[config.mk]
export PLATFORM = ihp-sg13g2
export DESIGN_NAME = dsp19x2_fir_sequencer
export DESIGN_NICKNAME = d
export VERILOG_FILES = /design/src/rtl/dsp19x2_fir_pkg.sv /design/src/rtl/dsp19x2_fir_lane.sv /design/src/rtl/dsp19x2_fir_sequencer.sv
export SDC_FILE = /design/constraint.sdc
export NUM_CORES = 1
export LEC_CHECK = 0
export ABC_AREA = 1
export BUFFER_PORTS_ARGS = -buffer_cell sg13g2_buf_4
export CORE_ASPECT_RATIO = 2
export CORE_MARGIN = 24
export CORE_UTILIZATION = 35
export CTS_BUF_LIST = sg13g2_buf_16
export DETAILED_ROUTE_END_ITERATION = 7
export PLACE_DENSITY_LB_ADDON = 0.12
export SLEW_MARGIN = 20
export SYNTH_ARGS = -nofsm -noshare
export SYNTH_HDL_FRONTEND = slang
export SYNTH_SLANG_ARGS = --single-unit
[constraint.sdc]
create_clock -name CLK -period 2.89 [get_ports CLK]
set_input_delay 0.7225 -clock CLK [delete_from_list [all_inputs] [get_ports CLK]]
set_output_delay 0.7225 -clock CLK [all_outputs]
set_load 0.02 [all_outputs]
[src/rtl/dsp19x2_fir_pkg.sv]
// rtl/dsp19x2_fir_pkg.sv - shared types and DSP19X2 FEEDBACK codes for the FIR tap sequencer
package dsp19x2_fir_pkg;

  typedef enum logic [1:0] {
    IDLE  = 2'd0,
    MAC   = 2'd1,
    DRAIN = 2'd2,
    OUT   = 2'd3
  } state_e;

  // The DSP holds four coefficient slots per lane, which caps the tap count.
  localparam int TAPS_MAX = 4;
  localparam int S_W      = 9;
  localparam int Z_W      = 19;

  // FEEDBACK code that parks the DSP coefficient select.
  localparam logic [2:0] FB_IDLE = 3'd0;

  // FEEDBACK codes selecting COEFFx_0..COEFFx_3.
  localparam logic [2:0] FB_COEFF [TAPS_MAX] = '{3'd4, 3'd5, 3'd6, 3'd7};

endpackage

[src/rtl/dsp19x2_fir_lane.sv]
// rtl/dsp19x2_fir_lane.sv - one FIR lane: sample delay line, tap mux and product accumulator
module dsp19x2_fir_lane
  import dsp19x2_fir_pkg::*;
#(
  parameter int TAPS  = 4,
  parameter int ACC_W = 24
) (
  input  logic             CLK,
  input  logic             RESET,
  input  logic             shift_i,
  input  logic [S_W-1:0]   sample_i,
  input  logic [1:0]       tap_sel_i,
  input  logic             tap_en_i,
  input  logic             acc_en_i,
  input  logic             zext_i,
  input  logic [Z_W-1:0]   z_i,
  output logic [S_W-1:0]   tap_o,
  output logic [ACC_W-1:0] acc_o
);

  // Slots at or beyond TAPS are never loaded, so they stay zero and never contribute.
  logic [S_W-1:0]   dline_q [TAPS_MAX];
  logic [S_W-1:0]   dline_d [TAPS_MAX];
  logic [ACC_W-1:0] acc_q, acc_d;
  logic [ACC_W-1:0] z_ext;

  // New sample enters slot 0 on accept; older samples move up and the oldest falls off.
  always_comb begin
    for (int i = 0; i < TAPS_MAX; i++) begin
      dline_d[i] = dline_q[i];
    end
    if (shift_i) begin
      dline_d[0] = sample_i;
      for (int i = 1; i < TAPS_MAX; i++) begin
        dline_d[i] = (i < TAPS) ? dline_q[i-1] : '0;
      end
    end
  end

  // Products are zero-extended only when both operands were declared unsigned.
  always_comb begin
    z_ext = {{(ACC_W-Z_W){z_i[Z_W-1] & ~zext_i}}, z_i};
    acc_d = acc_q;
    if (shift_i) begin
      acc_d = '0;
    end else if (acc_en_i) begin
      acc_d = acc_q + z_ext;
    end
  end

  // Delay line and accumulator registers.
  always_ff @(posedge CLK or negedge RESET) begin
    if (!RESET) begin
      for (int i = 0; i < TAPS_MAX; i++) begin
        dline_q[i] <= '0;
      end
      acc_q <= '0;
    end else begin
      for (int i = 0; i < TAPS_MAX; i++) begin
        dline_q[i] <= dline_d[i];
      end
      acc_q <= acc_d;
    end
  end

  assign tap_o = tap_en_i ? dline_q[tap_sel_i] : '0;
  assign acc_o = acc_q;

endmodule

[src/rtl/dsp19x2_fir_sequencer.sv]
// rtl/dsp19x2_fir_sequencer.sv - dual-lane FIR tap sequencer driving an external DSP19X2
module dsp19x2_fir_sequencer
  import dsp19x2_fir_pkg::*;
#(
  parameter int TAPS        = 4,
  parameter int DSP_LATENCY = 1,
  parameter int ACC_W       = 24
) (
  input  logic             CLK,
  input  logic             RESET,
  input  logic             s_valid,
  output logic             s_ready,
  input  logic [S_W-1:0]   s_b1,
  input  logic [S_W-1:0]   s_b2,
  input  logic             cfg_unsigned_a,
  input  logic             cfg_unsigned_b,
  output logic             m_valid,
  input  logic             m_ready,
  output logic [ACC_W-1:0] m_y1,
  output logic [ACC_W-1:0] m_y2,
  output logic [S_W-1:0]   dsp_b1,
  output logic [S_W-1:0]   dsp_b2,
  output logic [2:0]       dsp_feedback,
  output logic             dsp_unsigned_a,
  output logic             dsp_unsigned_b,
  input  logic [Z_W-1:0]   dsp_z1,
  input  logic [Z_W-1:0]   dsp_z2
);

  localparam logic [1:0] K_LAST = 2'(TAPS - 1);

  state_e                 state_q, state_d;
  logic [1:0]             k_q, k_d;
  logic [DSP_LATENCY-1:0] pipe_q, pipe_d, pipe_shift;
  logic                   ua_q, ub_q;
  logic                   s_ready_q;
  logic                   accept;
  logic                   mac_active;

  assign accept     = s_valid & s_ready_q;
  assign mac_active = (state_q == MAC);

  // The tag pipe mirrors the DSP latency; an empty shifted pipe means the last product lands now.
  always_comb begin
    pipe_shift = pipe_q << 1;
    pipe_d     = pipe_shift | (DSP_LATENCY)'(mac_active);
  end

  // Sequencing: one tap per MAC cycle, DRAIN until products are in, OUT until handed off.
  always_comb begin
    state_d = state_q;
    k_d     = k_q;
    case (state_q)
      IDLE: begin
        if (accept) begin
          state_d = MAC;
          k_d     = '0;
        end
      end
      MAC: begin
        if (k_q == K_LAST) begin
          state_d = DRAIN;
          k_d     = '0;
        end else begin
          k_d = k_q + 2'd1;
        end
      end
      DRAIN: begin
        if (pipe_shift == '0) begin
          state_d = OUT;
        end
      end
      OUT: begin
        if (m_ready) begin
          state_d = IDLE;
        end
      end
      default: state_d = IDLE;
    endcase
  end

  // Control registers; s_ready is registered so it reads 0 throughout reset.
  always_ff @(posedge CLK or negedge RESET) begin
    if (!RESET) begin
      state_q   <= IDLE;
      k_q       <= '0;
      pipe_q    <= '0;
      ua_q      <= 1'b0;
      ub_q      <= 1'b0;
      s_ready_q <= 1'b0;
    end else begin
      state_q   <= state_d;
      k_q       <= k_d;
      pipe_q    <= pipe_d;
      s_ready_q <= (state_d == IDLE);
      if (accept) begin
        ua_q <= cfg_unsigned_a;
        ub_q <= cfg_unsigned_b;
      end
    end
  end

  dsp19x2_fir_lane #(
    .TAPS  (TAPS),
    .ACC_W (ACC_W)
  ) u_lane1 (
    .CLK       (CLK),
    .RESET     (RESET),
    .shift_i   (accept),
    .sample_i  (s_b1),
    .tap_sel_i (k_q),
    .tap_en_i  (mac_active),
    .acc_en_i  (pipe_q[DSP_LATENCY-1]),
    .zext_i    (ua_q & ub_q),
    .z_i       (dsp_z1),
    .tap_o     (dsp_b1),
    .acc_o     (m_y1)
  );

  dsp19x2_fir_lane #(
    .TAPS  (TAPS),
    .ACC_W (ACC_W)
  ) u_lane2 (
    .CLK       (CLK),
    .RESET     (RESET),
    .shift_i   (accept),
    .sample_i  (s_b2),
    .tap_sel_i (k_q),
    .tap_en_i  (mac_active),
    .acc_en_i  (pipe_q[DSP_LATENCY-1]),
    .zext_i    (ua_q & ub_q),
    .z_i       (dsp_z2),
    .tap_o     (dsp_b2),
    .acc_o     (m_y2)
  );

  assign s_ready        = s_ready_q;
  assign m_valid        = (state_q == OUT);
  assign dsp_feedback   = mac_active ? FB_COEFF[k_q] : FB_IDLE;
  assign dsp_unsigned_a = ua_q;
  assign dsp_unsigned_b = ub_q;

endmodule

==> metrics, run 1 <==
CORE AREA=0.0365 mm²; WL/cell=around 25 µm; skew final=0.00456 ns; failing checks=max-fanout violations; post-DP HPWL=~22000 µm; post_cts resized=0; antenna cells=0; CP arrival=2.67 ns; Area Overhead vs Synth=34.3%; Critical Path RT=3.04 ns; Slew HR=0.837; CTS buffer count=just under 50; gpl congestion=0.520; fin crit share=0.869; Crit Path Class=in -> reg; achievable clock frequency=398 MHz; placed cell area=0.0152 mm²; clk sinks=128; Placement Rows=71; worst setup path startpoint=dsp_z2[0]; postcts setup bufs=0; multi-input combinational cell area=just under 0.006 mm²; setup TNS=0 ns; Unique masters post-synth=26; Syn Nets=between 900 and 1000; layout cell share with drive strength beyond 1=0.198; sequential fraction of the synthesis area=0.484; Die Ht=320 µm; HP Start=u_lane2.dline_q[19]; H-tree Lvls=5; Peak VDD IR=slightly above 9 mV; drc violations=0; final net count=1163; Root Buffer=buf_16; worst r2r src=u_lane1.acc_o[1]; Worst-Skew Late Latency=0.29 ns; vias in the first global route=6393; Worst Hold End=u_lane2.dline_q[19]; Die Span X=184 µm; global-route wire length before repair=43700 µm; Slew Limit Fails=0; Leak Pwr=~1300 nW; DR pass1 iterations=4; pins over their fanout limit=1; gr ovfl total=0; io pins=135; R2R Path End=u_lane1.acc_o[23]; Final Setup Violations=0; post-route ant nets=0; final wirelength=27900 µm; post-DR vias/cell=5.67; tap cell count=0; Post-Syn Area=0.0129 mm²; # Max-Cap Violations=0; area occupied by registers=0.00627 mm²; startpoint type of the worst setup path=input port; First DRT Iteration DRCs=276; Post-Syn Instances=878; FF+latch count, synth=between 100 and 150; FF-to-FF path depth=26; final core utilization=0.477; initial antenna violation count=0; die area=approximately 0.059 mm²; Total GRT Usage=0.0657; CTS tree=built; crit path time final=2.51 ns; Post-Syn Area per Cell=14.7 µm²; Worst Setup End Kind=flop; Power per Cell Area=between 600 and 700 mW/mm²; FILL cells=between 2000 and 2500; Final Cell Area=roughly 0.017 mm²; synth warn=1; Crit Path Max Fanout=4; largest net degree at the start of global routing=17; PortBufs=134; Via Count=6229; Post-CTS Hold Buffers=0; final hold vios=0; Initial Util=0.355; Hold Crit Class=reg -> reg; worst-margin pin slew=0.409 ns; total power=0.0105 W; Hold Path Depth=2; worst reg2reg setup slack=0.65 ns; RSZ-0062 raised after global routing=no; CTS Buffer Depth=3; status=complete, but fails checks; Clock Pin Slew Worst Setup and Hold Paths=0.02 ns
stage by stage:
step / hold slack [ns] / setup WS (ns) / cells
2_1_floorplan: 0.268 / 0.393 / 878
3_3_place_gp: 0.279 / 0.125 / 1050
3_5_place_dp: 0.281 / 0.106 / 1050
4_1_cts: 0.288 / 0.415 / 1099
5_1_grt: 0.314 / 0.107 / 1099
6_report: 0.291 / 0.378 / 1099
synthesized netlist by cell type (all sizes together):
library cell / number / area [µm²]
inv: 91 / 495
nor2b: 11 / 99.8
nor2: 90 / 657
xnor2: 8 / 116
nand3: 31 / 281
o21ai: 104 / 943
a21o: 6 / 76.2
nand2b: 23 / 230
nand2: 191 / 1480
nand4: 2 / 21.8
buf: 37 / 287
and2: 1 / 9.07
xor2: 22 / 319
a221oi: 19 / 276
nor3: 3 / 27.2
dfrbpq: 128 / 6270
nand3b: 4 / 50.8
mux2: 36 / 653
or2: 4 / 36.3
a21oi: 67 / 613
worst max-delay path: stages:
cell and delay [ns]:
buf_4 0.07, nand2_2 0.06, o21ai_1 0.13, nand2_1 0.10
nand2_2 0.05, nand2_1 0.07, nand2_2 0.07, nand2_2 0.07
nand3_1 0.06, nand3_1 0.14, nand2b_2 0.06, nand3_1 0.07
nand2_1 0.07, nand2_2 0.05, nand2_1 0.06, nand3_1 0.10
nand2_1 0.07, nand2_1 0.07, nand2b_2 0.04, nand2_1 0.05
nand2_1 0.06, nand2_1 0.09, nand3_1 0.05, nand3_1 0.09
nand3_1 0.06, nand2_1 0.06, o21ai_1 0.08
worst max-delay path by stage:
stage	to	depth (start not counted)
floorplan	u_lane1.acc_o[22]	30
global placement	u_lane1.acc_o[21]	27
detailed placement	u_lane1.acc_o[23]	27
CTS	u_lane2.acc_o[22]	27
global route	u_lane2.acc_o[22]	27
finish	u_lane2.acc_o[22]	27
kinds of logic (layout without fill, tap and decap cells):
family | after synthesis | count (layout) | share of synthesized area
compound gates | 196 | 196 | 0.147
xor+xnor | 30 | 30 | 0.0336
buf+inv | 128 | 349 | 0.0604
flops | 128 | 128 | 0.484
mux | 36 | 36 | 0.0505
simple gates | 360 | 360 | 0.224
area by class of cell:
type,instances,area share
Timing Repair Buffer,209,0.144
Clock buffer,49,0.128
Multi-Input combinational cell,622,0.339
Inverter,91,0.0285
Sequential cell,128,0.361
report_power, final:
group | internal, W | total [W] | switching [W]
registers | 0.00357 | 0.00395 | 0.000378
clock network | 0.00245 | 0.00326 | 0.000806
logic | 0.00144 | 0.00330 | 0.00186
total | 0.00746 | 0.0105 | 0.00305
placed cells by master, fill, tap and decap left out, types with 6 or more instances in the layout:
cell type  netlist  routed
nand2_1        165     165
buf_4            0     135
dfrbpq_1       128     128
o21ai_1        104     104
inv_1           91      91
nor2_1          89      89
buf_1           35      72
a21oi_1         66      66
buf_16           0      49
mux2_1          36      36
nand3_1         31      31
nand2_2         26      26
xor2_1          22      22
a221oi_1        19      19
nand2b_1        19      19
nor2b_1         11      11
xnor2_1          8       8
a21o_1           6       6
flip-flops by register name (all words and copies together) (netlist names):
signal           count
u_lane2.dline_q     36
pipe_q               1
k_q                  2
dsp_unsigned_b       1
dsp_unsigned_a       1
state_q              2
u_lane1.acc_o       24
u_lane1.dline_q     36
u_lane2.acc_o       24
s_ready              1
per-layer routing:
| layer | global-route usage | up-vias | wire length (µm) |
|---|---|---|---|
| Metal5 | 0 | - | 0 |
| Metal4 | 0.000377 | 0 | 321 |
| Metal3 | 0.0983 | 59 | 12000 |
| Metal2 | 0.172 | 2754 | 15600 |
| Metal1 | - | 3416 | - |
Power figures use the tool's default switching activity.
==> run 2, diff against run 1 <==
CORE_MARGIN = unset   (was 24)
==> run 2 against run 1 <==
The run still ends with max-fanout violations unresolved. Final cell count down 0.45%. Clock power barely moved. Utilization rose by 0.054 points. Non-clock buffer count down 5. Clock skew about the same. Maximum frequency shrank 1.7%. Register-to-register slack got worse by 0.05 ns. Largest power group unchanged. Sequential share of layout area rose by 0.087 points. Via count is 0.40% lower. Combinational power fell by 2%. Worst setup slack worse by 0.044 ns. Wire length is 3.3% lower.
==> metrics, run 2 (synthesized netlist as in run 1, its figures left out) <==
post-route ant nets=0 (unchanged); io pins=135 (unchanged); layout cell share with drive strength beyond 1=0.199 (was 0.198); Total GRT Usage=0.0705 (was 0.0657); clk sinks=128 (unchanged); gpl congestion=0.498 (was 0.520); global-route wire length before repair=41900 µm (was 43700 µm); Die Span X=171 µm (was 184 µm); area occupied by registers=0.00627 mm² (unchanged); CTS Buffer Depth=3 (unchanged); Leak Pwr=1320 nW (was 1310 nW); Initial Util=0.356 (was 0.355); initial antenna violation count=0 (unchanged); gr ovfl total=0 (unchanged); Placement Rows=71 (unchanged); Power per Cell Area=604 mW/mm² (was 605 mW/mm²); Crit Path Max Fanout=3 (was 4); largest net degree at the start of global routing=17 (unchanged); startpoint type of the worst setup path=input port (unchanged); DR pass1 iterations=4 (unchanged); CP arrival=2.72 ns (was 2.67 ns); Final Setup Violations=0 (unchanged); Placed Instances=1045 (was 1050); Post-CTS Hold Buffers=0 (unchanged); FILL cells=2182 (was 2231); vias in the first global route=6245 (was 6393); post_cts resized=0 (unchanged); worst slack, placed=0.0535 ns (was 0.106 ns); skew final=0.00414 ns (was 0.00456 ns); Hold Slack=0.292 ns (was 0.291 ns); postcts setup bufs=0 (unchanged); Peak VDD IR=7.45 mV (was 9.33 mV); multi-input combinational cell area=0.00589 mm² (unchanged); post-DP HPWL=21200 µm (was 22200 µm); Slew Limit Fails=0 (unchanged); # Max-Cap Violations=0 (unchanged); H-tree Lvls=5 (unchanged); pins over their fanout limit=1 (unchanged); failing checks=max-fanout violations (unchanged); commonest non-fill, non-tap cells in the layout=nand2_1 (165), buf_4 (134), dfrbpq_1 (128), o21ai_1 (104), inv_1 (91) (was nand2_1 (165), buf_4 (135), dfrbpq_1 (128), o21ai_1 (104), inv_1 (91)); Combinational Power Share=0.311 (was 0.314); First DRT Iteration DRCs=228 (was 276); drc violations=0 (unchanged); Root Buffer=buf_16 (unchanged); Slew HR=0.853 (was 0.837); Hold Crit Class=reg -> reg (unchanged); RSZ-0062 raised after global routing=no (unchanged); Worst Setup End Kind=flop (unchanged); final net count=1158 (was 1163); CORE AREA=0.0363 mm² (was 0.0365 mm²); Die Ht=307 µm (was 320 µm); proportion of power drawn by the clock network=0.311 (was 0.310); Worst-Skew Late Latency=0.29 ns (about the same); Critical Path RT=3.05 ns (was 3.04 ns); switch share=0.289 (was 0.290); Crit Path Class=in -> reg (unchanged); top flop regs=u_lane1.dline_q (36), u_lane2.dline_q (36) (unchanged); crit path time final=2.56 ns (was 2.51 ns); setup TNS=0 ns (unchanged); worst-margin pin slew=0.369 ns (was 0.409 ns); post-DR vias/cell=5.67 (about the same); share of total power in sequential cells=0.379 (was 0.376); achievable clock frequency=391 MHz (was 398 MHz); antenna cells=0 (unchanged); Finished Layout Cells=1094 (was 1099); PortBufs=134 (unchanged); CTS tree=built (unchanged); Clock Pin Slew Worst Setup and Hold Paths=0.02 ns (about the same); tap cell count=0 (unchanged); Pint=0.00745 W (was 0.00746 W); final worst setup slack=0.334 ns (was 0.378 ns); die area=0.0525 mm² (was 0.0589 mm²); commonest non-fill, non-tap cell in the layout=nand2_1 (unchanged); Via Count=6204 (was 6229); fin crit share=0.885 (was 0.869); status=complete, but fails checks (unchanged); Area Overhead vs Synth=34.0% (was 34.3%); final hold vios=0 (unchanged); Sw Pwr=0.00303 W (was 0.00305 W); WL/cell=24.7 µm (was 25.4 µm); final wirelength=27000 µm (was 27900 µm); CTS buffer count=49 (unchanged)
-- run 2: cell count changes in the layout (fill, tap and decap cells not counted) --
cell   change
buf_1      -5
buf_2      +1
buf_4      -1
-- run 2: path summary, 6_finish.rpt --
check / start / to / slack (ns) / depth (start not counted)
min: u_lane2.dline_q[18] / u_lane2.dline_q[18] / 0.29 / 2
max reg2reg: u_lane1.acc_o[1] / u_lane1.acc_o[23] / 0.60 / 26
min in group asynchronous: RESET / u_lane2.acc_o[14] / 0.68 / 1
max in group asynchronous: RESET / u_lane1.dline_q[9] / 1.55 / 4
max: dsp_z1[0] / u_lane1.acc_o[23] / 0.33 / 27
min reg2reg: u_lane2.dline_q[18] / u_lane2.dline_q[18] / 0.29 / 2
-- run 2: routing by layer --
metal / GRT usage / part of all wire / wire [µm]
Metal5: 0 / 0 / 0
Metal4: 0 / 0.011 / 302
Metal2: 0.184 / 0.56 / 15200
Metal3: 0.105 / 0.42 / 11400
-- run 2: critical path, stage by stage --
cell      delay (ns)
buf_4           0.07
nand2_2         0.04
o21ai_1         0.09
buf_2           0.11
nand2_2         0.06
nand2_2         0.04
nand2_2         0.06
nand2_2         0.05
nand3_1         0.09
nand2_2         0.06
nand2_2         0.07
nand2_2         0.04
nand2_2         0.05
nand2_2         0.04
nand3_1         0.13
nand3_1         0.09
nand3_1         0.13
nand2b_2        0.06
nand3_1         0.11
nand2b_2        0.06
nand3_1         0.11
nand2_2         0.06
nand4_1         0.14
nand2_2         0.06
nand2_1         0.05
nand2_1         0.04
o21ai_1         0.06
-- run 2: power groups by stage --
stage	registers [W]	logic [W]	clock network [W]
floorplan	0.00402	0.00199	0
global placement	0.00399	0.00329	0
detailed placement	0.00399	0.00330	0
CTS	0.00398	0.00331	0.00329
global route	0.00405	0.00365	0.00339
finish	0.00397	0.00325	0.00326
-- run 2: layout make-up --
| class | count | share of cell area |
|---|---|---|
| Multi-Input combinational cell | 622 | 0.340 |
| Timing Repair Buffer | 204 | 0.142 |
| Inverter | 91 | 0.0286 |
| Sequential cell | 128 | 0.362 |
| Clock buffer | 49 | 0.128 |
-- run 2: stage by stage --
step / instance area, µm² / power (W) / utilization
6_report: 17300 / 0.0105 / 0.477
5_1_grt: 17300 / 0.0111 / 0.477
4_1_cts: 17300 / 0.0106 / 0.477
3_5_place_dp: 15100 / 0.00729 / 0.416
3_3_place_gp: 15100 / 0.00728 / 0.416
2_1_floorplan: 12900 / 0.00601 / -
